File: src/rtl/gemm_pkg.sv
// Shared GEMM front-end types: the uCode command header layout and the
// state encoding of the command parser.
package gemm_pkg;

    localparam int cmd_buf_width_gp   = 32;
    localparam int cmd_max_payload_gp = 4;
    localparam int cmd_len_width_gp   = 3;

    typedef struct packed {
        logic [7:0]                  opcode;
        logic [7:0]                  id;
        logic [4:0]                  rsvd_hi;
        logic [cmd_len_width_gp-1:0] len;
        logic [7:0]                  rsvd_lo;
    } cmd_hdr_t;

    typedef enum logic [2:0] {
        ST_IDLE    = 3'd0,
        ST_HDR     = 3'd1,
        ST_PAY     = 3'd2,
        ST_DISCARD = 3'd3,
        ST_EMIT    = 3'd4
    } cmd_parser_state_e;

endpackage

File: src/rtl/cmd_parser.sv
// Drains the command FIFO, assembles header + payload words into one parallel
// bundle for the GEMM dispatcher, and drops over-length commands.
module cmd_parser
    import gemm_pkg::*;
#(
    parameter int CMD_WIDTH   = cmd_buf_width_gp,
    parameter int MAX_PAYLOAD = cmd_max_payload_gp,
    parameter int LEN_W       = cmd_len_width_gp
) (
    input  logic                             i_clk,
    input  logic                             i_reset,
    input  logic [CMD_WIDTH-1:0]             i_fifo_rd_data,
    input  logic                             i_fifo_empty,
    output logic                             o_fifo_rd_en,
    output logic                             o_cmd_valid,
    input  logic                             i_cmd_ready,
    output logic [7:0]                       o_cmd_opcode,
    output logic [7:0]                       o_cmd_id,
    output logic [LEN_W-1:0]                 o_cmd_len,
    output logic [MAX_PAYLOAD*CMD_WIDTH-1:0] o_cmd_payload,
    output logic                             o_err_len,
    output logic [7:0]                       o_err_count,
    output logic [15:0]                      o_cmd_count,
    output logic                             o_busy
);

    localparam int               PAY_W   = MAX_PAYLOAD * CMD_WIDTH;
    localparam logic [LEN_W-1:0] MAX_LEN = LEN_W'(MAX_PAYLOAD);
    localparam logic [LEN_W-1:0] ONE     = LEN_W'(1);

    cmd_parser_state_e state_q, state_d;
    logic              rd_valid_q, rd_valid_d;
    logic [7:0]        opcode_q, opcode_d;
    logic [7:0]        id_q, id_d;
    logic [LEN_W-1:0]  len_q, len_d;
    logic [LEN_W-1:0]  req_left_q, req_left_d;
    logic [LEN_W-1:0]  rcv_left_q, rcv_left_d;
    logic [PAY_W-1:0]  payload_q, payload_d;
    logic              err_len_q, err_len_d;
    logic [7:0]        err_count_q, err_count_d;
    logic [15:0]       cmd_count_q, cmd_count_d;

    logic              rd_req;
    cmd_hdr_t          hdr;
    logic [LEN_W-1:0]  hdr_len;
    logic [LEN_W-1:0]  wr_idx;
    logic              unused_hdr_bits;

    assign hdr             = cmd_hdr_t'(i_fifo_rd_data[31:0]);
    assign hdr_len         = LEN_W'(hdr.len);
    assign unused_hdr_bits = ^{hdr.rsvd_hi, hdr.rsvd_lo};
    assign wr_idx          = len_q - rcv_left_q;

    always_comb begin
        // NOTE: every always_comb target gets a default first so no path leaves it unassigned (no latch).
        state_d     = state_q;
        opcode_d    = opcode_q;
        id_d        = id_q;
        len_d       = len_q;
        req_left_d  = req_left_q;
        rcv_left_d  = rcv_left_q;
        payload_d   = payload_q;
        err_len_d   = err_len_q;
        err_count_d = err_count_q;
        cmd_count_d = cmd_count_q;
        rd_req      = 1'b0;

        case (state_q)
            ST_IDLE: begin
                rd_req = ~i_fifo_empty;
                if (rd_req) state_d = ST_HDR;
            end

            ST_HDR: begin
                opcode_d   = hdr.opcode;
                id_d       = hdr.id;
                len_d      = hdr_len;
                payload_d  = '0;
                rcv_left_d = hdr_len;
                // The first payload read overlaps the header decode to save a cycle.
                rd_req     = (hdr_len != '0) & ~i_fifo_empty;
                req_left_d = rd_req ? hdr_len - ONE : hdr_len;
                if (hdr_len == '0) begin
                    state_d = ST_EMIT;
                end else if (hdr_len > MAX_LEN) begin
                    err_len_d   = 1'b1;
                    err_count_d = (err_count_q != 8'hFF) ? err_count_q + 8'd1 : err_count_q;
                    state_d     = ST_DISCARD;
                end else begin
                    state_d = ST_PAY;
                end
            end

            ST_PAY, ST_DISCARD: begin
                rd_req = (req_left_q != '0) & ~i_fifo_empty;
                if (rd_req) req_left_d = req_left_q - ONE;
                if (rd_valid_q) begin
                    if (state_q == ST_PAY) begin
                        for (int k = 0; k < MAX_PAYLOAD; k++) begin
                            if (wr_idx == LEN_W'(k)) payload_d[k*CMD_WIDTH +: CMD_WIDTH] = i_fifo_rd_data;
                        end
                    end
                    rcv_left_d = rcv_left_q - ONE;
                    if (rcv_left_q == ONE) state_d = (state_q == ST_PAY) ? ST_EMIT : ST_IDLE;
                end
            end

            ST_EMIT: begin
                if (i_cmd_ready) begin
                    cmd_count_d = cmd_count_q + 16'd1;
                    state_d     = ST_IDLE;
                end
            end

            default: state_d = ST_IDLE;
        endcase
    end

    always_ff @(posedge i_clk or posedge i_reset) begin
        if (i_reset) begin
            state_q     <= ST_IDLE;
            rd_valid_q  <= 1'b0;
            opcode_q    <= '0;
            id_q        <= '0;
            len_q       <= '0;
            req_left_q  <= '0;
            rcv_left_q  <= '0;
            // NOTE: the payload register is reset because unused words must read as zero from the start.
            payload_q   <= '0;
            err_len_q   <= 1'b0;
            err_count_q <= '0;
            cmd_count_q <= '0;
        end else begin
            // NOTE: non-blocking assignments so every flop samples its pre-edge _d value.
            state_q     <= state_d;
            rd_valid_q  <= rd_req;
            opcode_q    <= opcode_d;
            id_q        <= id_d;
            len_q       <= len_d;
            req_left_q  <= req_left_d;
            rcv_left_q  <= rcv_left_d;
            payload_q   <= payload_d;
            err_len_q   <= err_len_d;
            err_count_q <= err_count_d;
            cmd_count_q <= cmd_count_d;
        end
    end

    // Gating with reset keeps every output low for the whole reset pulse.
    assign o_fifo_rd_en  = rd_req & ~i_reset;
    assign o_cmd_valid   = (state_q == ST_EMIT);
    assign o_cmd_opcode  = opcode_q;
    assign o_cmd_id      = id_q;
    assign o_cmd_len     = len_q;
    assign o_cmd_payload = payload_q;
    assign o_err_len     = err_len_q;
    assign o_err_count   = err_count_q;
    assign o_cmd_count   = cmd_count_q;
    assign o_busy        = (state_q != ST_IDLE);

endmodule

File: config.mk
export PLATFORM = ihp-sg13g2
export DESIGN_NAME = cmd_parser
export DESIGN_NICKNAME = d
export VERILOG_FILES = /design/src/rtl/gemm_pkg.sv /design/src/rtl/cmd_parser.sv
export SDC_FILE = /design/constraint.sdc
export NUM_CORES = 1
export LEC_CHECK = 0
export BUFFER_PORTS_ARGS = -buffer_cell sg13g2_buf_2
export CAP_MARGIN = 20
export CELL_PAD_IN_SITES_DETAIL_PLACEMENT = 0
export CELL_PAD_IN_SITES_GLOBAL_PLACEMENT = 1
export CORE_MARGIN = 18
export CORE_UTILIZATION = 39
export DETAILED_ROUTE_END_ITERATION = 7
export GPL_ROUTABILITY_DRIVEN = 1
export HOLD_SLACK_MARGIN = 0.03
export PLACE_DENSITY = 0.87
export RECOVER_POWER = 100
export SYNTH_ARGS = -nofsm -noshare
export SYNTH_HDL_FRONTEND = slang
export SYNTH_SLANG_ARGS = --single-unit
File: constraint.sdc
create_clock -name i_clk -period 4.8 [get_ports i_clk]
set_input_delay 0.96 -clock i_clk [delete_from_list [all_inputs] [get_ports i_clk]]
set_output_delay 0.96 -clock i_clk [all_outputs]
set_load 0.02 [all_outputs]
File: ihp-sg13g2_excerpts/config.mk
# From ihp-sg13g2/config.mk (excerpt)
# A value set with ?= is a default, which the design's own settings replace.
export DONT_USE_CELLS += \
sg13g2_lgcp_1 \
sg13g2_sighold \
sg13g2_slgcp_1 \
sg13g2_dfrbp_2
export CORE_MARGIN ?= 17.5
export PLACE_DENSITY ?= 0.65
export MIN_ROUTING_LAYER    ?= Metal2
export MAX_ROUTING_LAYER    ?= Metal5
File: ihp-sg13g2_excerpts/tech.lef
# From ihp-sg13g2/lef/sg13g2_tech.lef (excerpt)
LAYER Metal1
  TYPE ROUTING ;
  DIRECTION HORIZONTAL ;
  PITCH 0.42 ;
  WIDTH 0.16 ;
END Metal1
LAYER Metal2
  TYPE ROUTING ;
  DIRECTION VERTICAL ;
  PITCH 0.48 ;
  WIDTH 0.20 ;
END Metal2
LAYER Metal3
  TYPE ROUTING ;
  DIRECTION HORIZONTAL ;
  PITCH 0.42 ;
  WIDTH 0.20 ;
END Metal3
LAYER Metal4
  TYPE ROUTING ;
  DIRECTION VERTICAL ;
  PITCH 0.48 ;
  WIDTH 0.20 ;
END Metal4
LAYER Metal5
  TYPE ROUTING ;
  DIRECTION HORIZONTAL ;
  PITCH 0.42 ;
  WIDTH 0.20 ;
END Metal5
# From ihp-sg13g2/lef/sg13g2_stdcell.lef (excerpt)
SITE CoreSite
  CLASS CORE ;
  SIZE 0.48 BY 3.78 ;
END CoreSite
File: ihp-sg13g2_excerpts/setRC.tcl
# From ihp-sg13g2/setRC.tcl (excerpt)
# Resistance in kohm and capacitance in pF, per um of wire. Final timing uses extracted values instead.
set_layer_rc -layer Metal2 -resistance 2.53519E-03 -capacitance 1.69121E-04
set_layer_rc -layer Metal3 -resistance 1.54329E-03 -capacitance 1.82832E-04
set_layer_rc -layer Metal4 -resistance 6.31424E-04 -capacitance 1.66454E-04
set_layer_rc -layer Metal5 -resistance 6.84051E-04 -capacitance 8.57431E-05
set_wire_rc -signal -resistance 2.07259E-03 -capacitance 1.73072E-04
set_wire_rc -clock -resistance 2.48603E-03 -capacitance 1.44812E-04
File: ihp-sg13g2_excerpts/cells.lib
/* Parts of the Liberty data used for synthesis and timing (excerpt, values as in the source). It
   holds, for a selection of cell families, the type with the most total area after synthesis of the
   first run. It also covers part of the worst setup path after layout of the first run. Delay
   tables are given for some arcs of that path, cut to the rows and columns near its slews and
   loads. Everything else is left out. */
/* ihp-sg13g2/lib/sg13g2_stdcell_typ_1p20V_25C.lib */
library (sg13g2_stdcell_typ_1p20V_25C) {
  delay_model : table_lookup;
  capacitive_load_unit (1,pf);
  leakage_power_unit : "1pW";
  time_unit : "1ns";
  voltage_unit : "1V";
  nom_temperature : 25;
  nom_voltage : 1.2;
  operating_conditions (sg13g2_stdcell_typ_1p20V_25C) {
    process : 1;
    temperature : 25;
    voltage : 1.2;
  }
  lu_table_template (TIMING_DELAY_7x7ds1) {
    variable_1 : input_net_transition;
    variable_2 : total_output_net_capacitance;
  }
  cell (sg13g2_and2_1) {
    area : 9.072;
    pin (X) {
      direction : "output";
      function : "(A*B)";
      timing () {
        related_pin : "B";
        timing_sense : positive_unate;
        timing_type : combinational;
        cell_fall (TIMING_DELAY_7x7ds1) {
          index_1 ("0.0186, 0.0966");
          index_2 ("0.001, 0.0234");
          values ( \
            "0.0614448, 0.117965", \
            "0.0973659, 0.155017" \
          );
        }
      }
    }
    pin (A) {
      direction : "input";
      capacitance : 0.00254256;
    }
    pin (B) {
      direction : "input";
      capacitance : 0.00253612;
    }
  }
  cell (sg13g2_buf_1) {
    area : 7.2576;
    pin (X) {
      direction : "output";
      function : "A";
      timing () {
        related_pin : "A";
        timing_sense : positive_unate;
        timing_type : combinational;
        cell_fall (TIMING_DELAY_7x7ds1) {
          index_1 ("0.0186, 0.0966");
          index_2 ("0.0234, 0.039, 0.0648");
          values ( \
            "0.107891, 0.142774, 0.200168", \
            "0.142136, 0.177085, 0.234525" \
          );
        }
      }
    }
    pin (A) {
      direction : "input";
      capacitance : 0.00226339;
    }
  }
  cell (sg13g2_dfrbpq_1) {
    area : 48.9888;
    cell_leakage_power : 510.516;
    pin (Q) {
      direction : "output";
      function : "IQ";
    }
    pin (CLK) {
      direction : "input";
      capacitance : 0.00276968;
    }
    pin (D) {
      direction : "input";
      capacitance : 0.00141962;
    }
    pin (RESET_B) {
      direction : "input";
      capacitance : 0.00508666;
    }
    ff (IQ,IQN) {
      clear : "RESET_B'";
      clocked_on : "CLK";
      next_state : "D";
    }
  }
  cell (sg13g2_inv_1) {
    area : 5.4432;
    cell_leakage_power : 63.0032;
    pin (Y) {
      direction : "output";
      function : "!(A)";
    }
    pin (A) {
      direction : "input";
      capacitance : 0.00286745;
    }
  }
  cell (sg13g2_nand3_1) {
    area : 9.072;
    cell_leakage_power : 87.1848;
    pin (Y) {
      direction : "output";
      function : "!(A*B*C)";
    }
    pin (A) {
      direction : "input";
      capacitance : 0.00287977;
    }
    pin (B) {
      direction : "input";
      capacitance : 0.00300949;
    }
    pin (C) {
      direction : "input";
      capacitance : 0.00297917;
    }
  }
  cell (sg13g2_nor3_1) {
    area : 9.072;
    pin (Y) {
      direction : "output";
      function : "!(A+B+C)";
      timing () {
        related_pin : "A";
        timing_sense : negative_unate;
        timing_type : combinational;
        cell_rise (TIMING_DELAY_7x7ds1) {
          index_1 ("0.0966, 0.174");
          index_2 ("0.001, 0.0234");
          values ( \
            "0.10234, 0.302984", \
            "0.117871, 0.324683" \
          );
        }
      }
    }
    pin (A) {
      direction : "input";
      capacitance : 0.00301098;
    }
    pin (B) {
      direction : "input";
      capacitance : 0.00302226;
    }
    pin (C) {
      direction : "input";
      capacitance : 0.00289876;
    }
  }
  cell (sg13g2_nor4_1) {
    area : 10.8864;
    pin (Y) {
      direction : "output";
      function : "!(A+B+C+D)";
      timing () {
        related_pin : "D";
        timing_sense : negative_unate;
        timing_type : combinational;
        cell_fall (TIMING_DELAY_7x7ds1) {
          index_1 ("0.0966, 0.174, 0.3294");
          index_2 ("0.001, 0.0234");
          values ( \
            "0.0511428, 0.123533", \
            "0.0647452, 0.158773", \
            "0.0816772, 0.211649" \
          );
        }
      }
    }
    pin (A) {
      direction : "input";
      capacitance : 0.00298675;
    }
    pin (B) {
      direction : "input";
      capacitance : 0.003003;
    }
    pin (C) {
      direction : "input";
      capacitance : 0.00297233;
    }
    pin (D) {
      direction : "input";
      capacitance : 0.00283259;
    }
  }
  cell (sg13g2_o21ai_1) {
    area : 9.072;
    cell_leakage_power : 126.64;
    pin (Y) {
      direction : "output";
      function : "!((A1+A2)*B1)";
    }
    pin (A1) {
      direction : "input";
      capacitance : 0.00337155;
    }
    pin (A2) {
      direction : "input";
      capacitance : 0.0033406;
    }
    pin (B1) {
      direction : "input";
      capacitance : 0.00320963;
    }
  }
}
; ---- Cells and area after synthesis of the first run, for the excerpt's cell types
[synth_cell_usage]
columns = lib_cell, n, total_area_um2
row1 = dfrbpq_1, 182, 8916.0
row2 = o21ai_1, 144, 1306.4
row3 = inv_1, 133, 723.9
row4 = nand3_1, 77, 698.5
row5 = nor3_1, 9, 81.6
row6 = buf_1, 11, 79.8
row7 = and2_1, 8, 72.6
row8 = nor4_1, 3, 32.7
row9 = types not in the excerpt (27), 229, 2619.9
row10 = all cells, 796, 14531.5

; ---- Cell delays on the worst setup path of the routed design of the first run
; With extracted wires. A load is pins plus wire; the timer also models wire resistance, so a delay can differ from the table's value at that load.
[layout_launch]
path_kind = input port to output port
input_arrival_ns = 0.9600
[layout_path_arcs]
columns = lib_cell, arc, edge_in_out, input_wire_delay_ns, in_slew_ns, load_cap_pF, cell_delay_ns, t_out_ns
row1 = buf_1, A -> X, fall -> fall, 0.0000, 0.0001, 0.0400, 0.1362, 1.0962
row2 = nor3_1, A -> Y, fall -> rise, 0.0010, 0.1284, 0.0175, 0.2579, 1.3551
row3 = nor2b_1, B_N -> Y, rise -> rise, 0.0002, 0.2491, 0.0067, 0.1752, 1.5305
row4 = nor4_1, D -> Y, rise -> fall, 0.0001, 0.0992, 0.0070, 0.0712, 1.6018
row5 = and2_1, B -> X, fall -> fall, 0.0001, 0.0625, 0.0042, 0.0897, 1.6916
row6 = buf_1, A -> X, fall -> fall, 0.0000, 0.0265, 0.0249, 0.1143, 1.8060
[layout_path_end]
arrival_ns = 1.8065
required_time_ns = 3.8400
path_slack_ns = 2.0335

==> metrics.cfg, run 1 <==
[critical_path]
cp-end-kind = primary output
cp-start-kind = primary input
critical_path_class = primary input to primary output
crit_fanout = 8
worstPathRequired_ns = 3.84
arrival_ns = 1.81

[clocking]
path_clk_slew_ns = 0.03
htree_levels = 5
root_buffer = buf_8
cts.sinks = 182
cts_resized = 0
cts_hold_buf = 0
clk_latency_ns = 0.37
cts_buffers = 49
postCtsSetupRepairBufs = 0
cts_max_path_buffers = 3
cts_tree = done

[timing]
fmax_ghz = 0.361
slew_headroom_pct = 79.6
fin_crit_ns = 2.77
clock_skew_ns = 0.00786
worst_slew_pin_slew_ns = 0.511
slew_viol_final = 0
setup_violations = 0
final.setup.tns_ns = 0
fanout_violations = 1
rsz0062_at_grt = no
fin_crit_sh_pct = 57.6
setup_ws_ns = 2.03
finalHoldViolCount = 0

[synthesis]
synth-seq-area-share_pct = 61.4
synth_area_per_cell_um2 = 18.3
yosysWarnings = 1
ys_types = 35
syn_nets = 832
syn_inst = 796
yosys_register_bits = 182
syn_area_um2 = 14500

[power_and_ir_drop]
p_leak_nw = 1260
intPower_w = 0.00445
combPwrFrac_pct = 25.4
p_seq_share_pct = 51.0
p_switching_w = 0.00182
worst_ir_drop_vdd_v = 0.00439
power.share.switching_pct = 29.1
p_clk_share_pct = 23.6
powerDensity_nw_per_um2 = 358

[drt]
first_iter_violations = 331
drc = 0
drt_wl_total_um = 33700
via_per_inst = 5.92
drt-wirelength-per-cell_um = 30.8
drt-pass1-iter-count = 4
ant_nets = 0
vias = 6478

[grt]
grt_max_degree = 17
use_metal4_pct = 0.125
grt_use_metal3_pct = 13.4
grt_pass1_wl_um = 50400
gr-usage-metal2_pct = 21.0
grt_overflow = 0
grt.busiest_layer = Metal2
grt_pass1_vias = 6849
antenna_found_initial = 0
grtUsageTotal_pct = 8.44

[place]
gp_congestion = 0.522
hpwl_um = 26200
post-place-ws_ns = 2.09
port_buffers = 210

[outcome]
status = complete, but fails checks
violations = fanout limit

[layout]
drive_above_1_share_pct = 7.68
nNetsFinal = 1122
fill_cells = 2169
diodes = 0
fin_util_pct = 48.1
area_growth_pct = 20.5

[flow_run]
max_cap_violations = 0

[hold_path]
hp-class = flop to flop

[floorplan]
start_util_pct = 39.9
pin_count = 211
tap_cells = 0
die_area_um2 = 52500
die_y_um = 229
core_area_um2 = 36400
die_w_um = 229
rows = 50

worst max-delay path, cell delays in order:
cell and delay [ns]:
buf_1 0.14, nor3_1 0.26, nor2b_1 0.18, nor4_1 0.07
and2_1 0.09, buf_1 0.11
path summary, 6_finish.rpt:
path                                                       to                     startpoint  cells after the start  slack (ns)
min in group asynchronous           req_left_q[0]$_DFFE_PP0P_                        i_reset                      2        0.92
worst max-delay path                             o_fifo_rd_en              i_fifo_rd_data[8]                      6        2.03
worst min-delay path            o_cmd_payload[21]$_DFFE_PP0P_  o_cmd_payload[21]$_DFFE_PP0P_                      2        0.28
worst min register to register  o_cmd_payload[21]$_DFFE_PP0P_  o_cmd_payload[21]$_DFFE_PP0P_                      2        0.28
max in group asynchronous       o_cmd_payload[14]$_DFFE_PP0P_                        i_reset                      8        2.49
worst max register to register  o_cmd_payload[15]$_DFFE_PP0P_         state_q[1]$_DFFE_PP0P_                      8        2.54
layout by cell type, fill, tap and decap left out, types with 9 or more instances in the layout:
cell        n
nor3_1     10
a21oi_1     9
nor2b_1     9
nand3_1    77
o21ai_1   144
nand2_1    81
inv_1     143
buf_8      33
buf_2      33
mux2_1     20
nor2_1     10
xnor2_1    19
dfrbpq_1  182
buf_1     259
buf_16     16
logic make-up after synthesis:
family	after synthesis	share of synthesized area [%]
buf+inv	186	9.93
xor+xnor	25	2.50
simple gates	219	13.1
compound gates	164	10.6
mux	20	2.51
flops	182	61.4
power groups by stage:
| stage | sequential (W) | clock (W) | combinational (W) |
|---|---|---|---|
| floorplan | 0.00347 | 0 | 0.000814 |
| global placement | 0.00322 | 0 | 0.00170 |
| detailed placement | 0.00323 | 0 | 0.00173 |
| CTS | 0.00322 | 0.00149 | 0.00174 |
| global route | 0.00326 | 0.00156 | 0.00175 |
| finish | 0.00320 | 0.00148 | 0.00159 |
per-stage QoR:
stage,std cells,hold WS [ns],power [W],instance area [um^2]
CTS,1094,0.284,0.00645,17900
global route,1094,0.298,0.00657,17500
floorplan,796,0.273,0.00428,14500
detailed placement,1035,0.276,0.00496,16300
global placement,1035,0.271,0.00492,16300
finish,1094,0.281,0.00627,17500
flip-flops by register name (all words and copies together), names as in the netlist:
| name | count |
|---|---|
| req_left_q | 3 |
| o_err_count | 8 |
| o_cmd_id | 8 |
| rcv_left_q | 3 |
| o_cmd_len | 3 |
| state_q | 3 |
| o_err_len | 1 |
| o_cmd_opcode | 8 |
| o_cmd_payload | 128 |
| o_cmd_count | 16 |
| rd_valid_q | 1 |
layout make-up:
type	instances	area [um^2]	area share, %
clock buffers	49	1500	8.59
clock inverters	10	54.4	0.311
inverters	133	724	4.13
multi-input cells	428	4140	23.6
flip-flops and latches	182	8920	50.9
repair buffers	292	2180	12.4
cells in the mapped netlist:
| cell | instances | area share (%) |
|---|---|---|
| a221oi_1 | 3 | 0.30 |
| a21oi_1 | 7 | 0.44 |
| dfrbpq_1 | 182 | 61 |
| nor4_2 | 1 | 0.15 |
| a21o_1 | 5 | 0.44 |
| mux2_1 | 19 | 2.4 |
| nor3_2 | 1 | 0.11 |
| nand2_2 | 1 | 0.075 |
| buf_1 | 11 | 0.55 |
| xnor2_1 | 19 | 1.9 |
| a22oi_1 | 2 | 0.15 |
| nand2b_1 | 5 | 0.31 |
| nand3_1 | 77 | 4.8 |
| and2_1 | 8 | 0.50 |
| buf_2 | 23 | 1.4 |
| nor3_1 | 9 | 0.56 |
| o21ai_1 | 144 | 9.0 |
| mux2_2 | 1 | 0.14 |
| nand3b_1 | 1 | 0.087 |
| inv_1 | 133 | 5.0 |
| nand4_1 | 6 | 0.45 |
| nor2b_1 | 9 | 0.56 |
| and3_1 | 2 | 0.17 |
| or3_1 | 1 | 0.087 |
| or2_2 | 1 | 0.075 |
| or4_1 | 1 | 0.10 |
| xor2_1 | 6 | 0.60 |
| nor2_1 | 9 | 0.45 |
| nor4_1 | 3 | 0.22 |
| nand2_1 | 80 | 4.0 |
| nor2_2 | 1 | 0.075 |
| and4_1 | 3 | 0.30 |
| buf_4 | 2 | 0.20 |
| buf_8 | 17 | 2.8 |
| a21oi_2 | 3 | 0.30 |
layer usage:
metal   vias up  wire, um
Metal1     3319         -
Metal2     3049     18100
Metal4        0       720
Metal5        -         0
Metal3      110     14800
No activity file was read; power rests on OpenSTA's default activity.
==> run 2: changes to the inputs <==
--- a/config.mk
+++ b/config.mk
@@ -10,11 +10,11 @@
 export CELL_PAD_IN_SITES_DETAIL_PLACEMENT = 0
 export CELL_PAD_IN_SITES_GLOBAL_PLACEMENT = 1
 export CORE_MARGIN = 18
-export CORE_UTILIZATION = 39
+export CORE_UTILIZATION = 40
 export DETAILED_ROUTE_END_ITERATION = 7
 export GPL_ROUTABILITY_DRIVEN = 1
 export HOLD_SLACK_MARGIN = 0.03
-export PLACE_DENSITY = 0.87
+export PLACE_DENSITY = 0.86
 export RECOVER_POWER = 100
 export SYNTH_ARGS = -nofsm -noshare
 export SYNTH_HDL_FRONTEND = slang
==> constraint.sdc (replaced) <==
create_clock -name i_clk -period 2.8 [get_ports i_clk]
set_input_delay 0.56 -clock i_clk [delete_from_list [all_inputs] [get_ports i_clk]]
set_output_delay 0.56 -clock i_clk [all_outputs]
set_load 0.02 [all_outputs]
==> metrics.cfg, run 2 (synthesized netlist as in run 1, its figures left out) <==
[critical_path]
crit_fanout = 7  ; -1
crit_family = simple AND/OR/NAND/NOR gates
worstPathRequired_ns = 2.24  ; -1.60 ns
worst_setup_path_startpoint = i_fifo_rd_data[10]
max_stage_delay_ns = 0.21  ; -0.05 ns
crit_path_top_delay_cell = nor3_1
r2r_start = rcv_left_q[2]$_DFFE_PP0P_
path_cells = buf_2 > nor3_1 > nor2b_1 > nor4_1 > and2_1 > buf_1
cp-end-kind = primary output
arrival_ns = 1.33  ; -0.48 ns
cp-start-kind = primary input
worst-path-buf-inv = 2  ; unchanged
critical_path_class = primary input to primary output

[timing]
fin_crit_sh_pct = 67.5
final.setup.tns_ns = 0  ; unchanged
clock_skew_ns = 0.0102  ; +0.00233 ns
setup_violations = 0  ; unchanged
fanout_violations = 1  ; unchanged
rsz0062_at_grt = no
fmax_ghz = 0.529
slew_headroom_pct = 73.3  ; -6.3 points
fin_crit_ns = 1.89
finalHoldViolCount = 0  ; unchanged
worst_slew_pin_slew_ns = 0.668  ; +0.157 ns
slew_viol_final = 0  ; unchanged

[layout]
layout_common_cells = 260 x buf_1, 182 x dfrbpq_1, 144 x o21ai_1
drive_above_1_share_pct = 7.76  ; +0.077 points
fin_util_pct = 48.8  ; +0.65 points
nNetsFinal = 1124  ; +0.18%
final_cells = 1096  ; +0.18%
largest_register_ffs = 128  ; unchanged
diodes = 0  ; unchanged
area_growth_pct = 20.6  ; about the same
mostFrequentLayoutCell = buf_1
final_area_um2 = 17500  ; about the same

[clocking]
cts_tree = done
cts_resized = 0  ; unchanged
postCtsSetupRepairBufs = 0  ; unchanged
cts_buffers = 49  ; unchanged
cts_max_path_buffers = 3  ; unchanged
root_buffer = buf_8
clk_latency_ns = 0.37  ; about the same
cts_hold_buf = 0  ; unchanged
cts.sinks = 182  ; unchanged
path_clk_slew_ns = 0.03  ; about the same
htree_levels = 5  ; unchanged

[grt]
grt_use_metal3_pct = 13.8  ; +0.44 points
antenna_found_initial = 0  ; unchanged
grt.busiest_layer = Metal2
gr-usage-metal2_pct = 20.8  ; -0.22 points
use_metal4_pct = 0.0684  ; -0.057 points
grt_pass1_vias = 6677  ; -2.5%
grt_overflow = 0  ; unchanged
grt_max_degree = 17  ; unchanged
grt_pass1_wl_um = 49500  ; -1.8%
grtUsageTotal_pct = 8.49  ; +0.054 points

[floorplan]
die_area_um2 = 51300  ; -2.1%
die_y_um = 227  ; -1.1%
rows = 50  ; unchanged
tap_cells = 0  ; unchanged
pin_count = 211  ; unchanged
start_util_pct = 40.4  ; +0.50 points
core_area_um2 = 35900  ; -1.2%
die_w_um = 227  ; -1.1%

[drt]
drc = 0  ; unchanged
drt-wirelength-per-cell_um = 30.2  ; -1.8%
drt-pass1-iter-count = 4  ; unchanged
first_iter_violations = 300  ; -9.4%
vias = 6411  ; -1.0%
drt_wl_total_um = 33100  ; -1.6%
via_per_inst = 5.85  ; -1.2%
ant_nets = 0  ; unchanged

[hold_path]
hp-class = flop to flop
holdCritStartpoint = o_cmd_count[15]$_DFFE_PP0P_

[power_and_ir_drop]
p_clk_share_pct = 23.6  ; about the same
intPower_w = 0.00762  ; +71%
p_seq_share_pct = 50.9  ; about the same
worst_ir_drop_vdd_v = 0.00977  ; +120%
p_leak_nw = 1230  ; -2.4%
combPwrFrac_pct = 25.5  ; about the same
p_switching_w = 0.00311  ; +70%
power.share.switching_pct = 29.0  ; -0.14 points
powerDensity_nw_per_um2 = 612  ; +71%

[outcome]
status = complete, but fails checks
violations = fanout limit

[place]
dp_cells = 1037  ; +0.19%
placedInstanceArea_um2 = 16300  ; about the same
gp_congestion = 0.534  ; +2.4%
hpwl_um = 25800  ; -1.2%
port_buffers = 210  ; unchanged

[flow_run]
max_cap_violations = 0  ; unchanged

==> run 2: cell types whose count changed in the layout (fill, tap and decap cells not counted) <==
cell	change
a21oi_1	+1
a21oi_2	-1
buf_1	+1
buf_2	+1
nand2_1	-1
nand2_2	+1
==> run 2: power by group through the flow <==
| stage | clock network [W] | logic [W] | registers, W |
|---|---|---|---|
| after detailed placement | 0 | 0.00299 | 0.00550 |
| after global routing | 0.00267 | 0.00301 | 0.00555 |
| after CTS | 0.00256 | 0.00299 | 0.00548 |
| final | 0.00253 | 0.00274 | 0.00546 |
| after floorplan | 0 | 0.00140 | 0.00594 |
| after global placement | 0 | 0.00294 | 0.00549 |
==> run 2: per-layer routing <==
metal   share of wire, %  routed length [um]  up-vias
Metal1                 -                   -     3315
Metal2                53               17500     3003
Metal3                46               15100       86
Metal4               1.3                 436        7
Metal5             0.088                  29        -
==> run 2: final timing paths <==
| path | slack [ns] | cells after the start | end |
|---|---|---|---|
| min reg2reg | 0.28 | 1 | o_cmd_count[15]$_DFFE_PP0P_ |
| min | 0.28 | 1 | o_cmd_count[15]$_DFFE_PP0P_ |
| max in group asynchronous | 1.33 | 6 | o_cmd_payload[11]$_DFFE_PP0P_ |
| min in group asynchronous | 0.56 | 2 | o_cmd_payload[8]$_DFFE_PP0P_ |
| max | 0.91 | 6 | o_fifo_rd_en |
| max reg2reg | 0.94 | 7 | o_cmd_payload[107]$_DFFE_PP0P_ |
==> run 2: cell type report <==
type / count / area [um^2]
Multi-Input combinational cell: 428 / 4130
Timing Repair Buffer: 294 / 2200
Fill cell: 2146 / 18400
Clock buffer: 49 / 1500
Inverter: 133 / 724
Clock inverter: 10 / 54.4
Sequential cell: 182 / 8920
==> run 2: through the flow <==
step	hold slack (ns)	power, W	setup WS [ns]
detailed placement	0.276	0.00849	0.915
CTS	0.284	0.0110	0.879
floorplan	0.273	0.00734	0.0185
global route	0.290	0.0112	0.778
global placement	0.271	0.00843	0.939
finish	0.278	0.0107	0.910
==> run 3: changes to the inputs <==
--- a/config.mk
+++ b/config.mk
@@ -5,6 +5,7 @@
 export SDC_FILE = /design/constraint.sdc
 export NUM_CORES = 1
 export LEC_CHECK = 0
+export ABC_AREA = 1
 export BUFFER_PORTS_ARGS = -buffer_cell sg13g2_buf_2
 export CAP_MARGIN = 20
 export CELL_PAD_IN_SITES_DETAIL_PLACEMENT = 0
@@ -14,7 +15,7 @@
 export DETAILED_ROUTE_END_ITERATION = 7
 export GPL_ROUTABILITY_DRIVEN = 1
 export HOLD_SLACK_MARGIN = 0.03
-export PLACE_DENSITY = 0.86
+export PLACE_DENSITY = 0.85
 export RECOVER_POWER = 100
 export SYNTH_ARGS = -nofsm -noshare
 export SYNTH_HDL_FRONTEND = slang
==> constraint.sdc (replaced) <==
create_clock -name i_clk -period 1.8 [get_ports i_clk]
set_input_delay 0.36 -clock i_clk [delete_from_list [all_inputs] [get_ports i_clk]]
set_output_delay 0.36 -clock i_clk [all_outputs]
set_load 0.02 [all_outputs]
==> metrics.cfg, run 3 <==
[layout]
diodes = 0  ; unchanged
nNetsFinal = 1240  ; +10%
layout_common_cells = 276 x buf_1, 205 x nand2_2, 182 x dfrbpq_1
fin_util_pct = 48.7  ; -0.11 points
area_growth_pct = 20.1
mostFrequentLayoutCell = buf_1
drive_above_1_share_pct = 25.4  ; +18 points
largest_register_ffs = 128  ; unchanged

[place]
gp_congestion = 0.513  ; -4.0%
hpwl_um = 28600  ; +11%
post-place-ws_ns = 0.0710  ; -0.844 ns
port_buffers = 210  ; unchanged

[floorplan]
core_area_um2 = 38900  ; +8.2%
tap_cells = 0  ; unchanged
rows = 52  ; +4.0%
die_w_um = 234  ; +3.5%
die_y_um = 234  ; +3.5%
die_area_um2 = 55000  ; +7.0%
start_util_pct = 40.5  ; +0.066 points
pin_count = 211  ; unchanged

[grt]
grt_use_metal3_pct = 14.1  ; +0.26 points
grt_pass1_vias = 7235  ; +8.4%
grt.busiest_layer = Metal2
grt_max_degree = 17  ; unchanged
grt_overflow = 0  ; unchanged
grtUsageTotal_pct = 8.61  ; +0.12 points
gr-usage-metal2_pct = 21.1  ; +0.24 points
grt_pass1_wl_um = 53700  ; +8.5%
antenna_found_initial = 0  ; unchanged
use_metal4_pct = 0  ; -0.068 points

[synthesis]
yosysTopAreaCell = dfrbpq_1
yosys_register_bits = 182  ; unchanged
syn_area_um2 = 15700  ; +8.4%
syn_inst = 881  ; +11%
synth_area_per_cell_um2 = 17.9  ; -2.1%
synth_top_area_share_pct = 56.6  ; -4.7 points
synth-seq-area-share_pct = 56.6  ; -4.7 points
yosys-top-cells-area = dfrbpq_1 57%, nand2_2 17%, nand3_1 7.9%
yosys-top-cells-count = 247 x nand2_2, 182 x dfrbpq_1, 137 x nand3_1
ys_types = 25  ; -29%
yosys.cell_count.top_type = nand2_2
ys.flop_type = dfrbpq_1
yosysWarnings = 1  ; unchanged
syn_nets = 917  ; +10%

[timing]
slew_viol_final = 0  ; unchanged
clock_skew_ns = 0.00703  ; -0.00315 ns
worst_slew_pin_slew_ns = 0.341  ; -0.327 ns
final.setup.tns_ns = 0  ; unchanged
finalHoldViolCount = 0  ; unchanged
setup_ws_ns = 0.145  ; -0.765 ns
fanout_violations = 1  ; unchanged
setup_violations = 0  ; unchanged
hold_slack_ns = 0.134  ; -0.144 ns
fin_crit_ns = 1.65
fin_crit_sh_pct = 91.9
rsz0062_at_grt = no
fmax_ghz = 0.604
slew_headroom_pct = 86.4  ; +13 points

[critical_path]
path_cells = inv_1 > nor2_2 > inv_1 > a21oi_1 > nor3_1 > nor3_1 > buf_2
crit_path_top_delay_cell = dfrbpq_1
max_stage_delay_ns = 0.18  ; -0.03 ns
cp-start-kind = flop
worstPathRequired_ns = 1.44  ; -0.80 ns
crit_fanout = 8  ; +1
critical_path_class = flop to primary output
arrival_ns = 1.29  ; -0.04 ns
cp-end-kind = primary output
reg2reg_depth = 11  ; +4

[clocking]
root_buffer = buf_8
cts_max_path_buffers = 3  ; unchanged
cts_hold_buf = 0  ; unchanged
cts_buffers = 49  ; unchanged
cts.sinks = 182  ; unchanged
clk_latency_ns = 0.37  ; about the same
cts_tree = done
path_clk_slew_ns = 0.03  ; about the same
htree_levels = 5  ; unchanged

[outcome]
status = complete, but fails checks
violations = fanout limit

[drt]
first_iter_violations = 269  ; -10%
drt_wl_total_um = 36000  ; +8.6%
via_per_inst = 5.64  ; -3.6%
ant_nets = 0  ; unchanged
drt-wirelength-per-cell_um = 29.7  ; -1.8%
vias = 6837  ; +6.6%
drc = 0  ; unchanged
drt-pass1-iter-count = 4  ; unchanged

[flow_run]
max_cap_violations = 0  ; unchanged

[hold_path]
hold_depth = 2  ; +1
hp-class = primary input to flop

[power_and_ir_drop]
worst_ir_drop_vdd_v = 0.0230  ; +130%
finalPower_w = 0.0187  ; +74%
powerDensity_nw_per_um2 = 986  ; +61%
p_leak_nw = 1340  ; +8.5%

-- run 3: changes by cell type in the layout (fill, tap and decap cells not counted), moves of 8 or more --
cell / previous run / this run
and2_1: 8 / 0
nand3_1: 77 / 137
nor2b_1: 9 / 17
inv_1: 143 / 58
o21ai_1: 144 / 34
buf_2: 34 / 44
nand2_1: 80 / 104
nor2_1: 10 / 41
buf_1: 260 / 276
nand2_2: 1 / 205
mux2_1: 20 / 0
-- run 3: where the power goes --
part           total, W  switching (W)  internal, W
clock           0.00395        0.00130      0.00265
combinational   0.00613        0.00419      0.00194
sequential      0.00858       0.000709      0.00787
total            0.0187        0.00619       0.0125
-- run 3: kinds of logic after synthesis --
| logic type | Yosys count | synth area share, % |
|---|---|---|
| buffers and inverters | 102 | 6.13 |
| DFF | 182 | 56.6 |
| and+or+nand+nor | 521 | 31.9 |
| xor gates and xnor gates | 26 | 2.40 |
| AOI/OAI and AO/OA | 50 | 2.97 |
-- run 3: per-layer routing --
layer   share of wire (%)  routed length [um]
Metal4                1.2                 435
Metal5                  0                   0
Metal2                 54               19300
Metal3                 45               16300
-- run 3: per-stage QoR --
| step | area (um^2) | std cells |
|---|---|---|
| floorplan | 15800 | 881 |
| global placement | 17900 | 1152 |
| detailed placement | 17900 | 1153 |
| CTS | 19400 | 1212 |
| global route | 18900 | 1212 |
| finish | 18900 | 1212 |
-- run 3: final timing paths --
check	end	slack, ns	from
max reg2reg	o_cmd_payload[28]$_DFFE_PP0P_	0.15	state_q[2]$_DFFE_PP0P_
min in group asynchronous	o_cmd_payload[121]$_DFFE_PP0P_	0.61	i_reset
min	rd_valid_q$_DFF_PP0_	0.13	i_fifo_empty
min reg2reg	o_err_len$_DFFE_PP0P_	0.28	o_err_len$_DFFE_PP0P_
max in group asynchronous	o_cmd_payload[20]$_DFFE_PP0P_	0.64	i_reset
max	o_fifo_rd_en	0.15	state_q[1]$_DFFE_PP0P_
-- run 3: final cells by class --
class / instances / area [um^2]
fillers: 2381 / 20000
flip-flops and latches: 182 / 8920
multi-input cells: 597 / 5700
repair buffers: 324 / 2470
clock buffers: 49 / 1500
inverters: 50 / 276
clock inverters: 10 / 54.4
-- run 3: timing repair --
item | in CTS | in global routing
endpoints found under the setup margin | 1 | 24
gates resized for setup | 1 | 3
pin swaps | 0 | 0
setup buffers | 0 | 0
-- run 3: worst max-delay path, delay by kind of cell, from the launching register on --
kind | cells | cell delay (ns)
simple gates | 3 | 0.28
flops | 1 | 0.18
compound gates | 1 | 0.14
buf+inv | 3 | 0.33
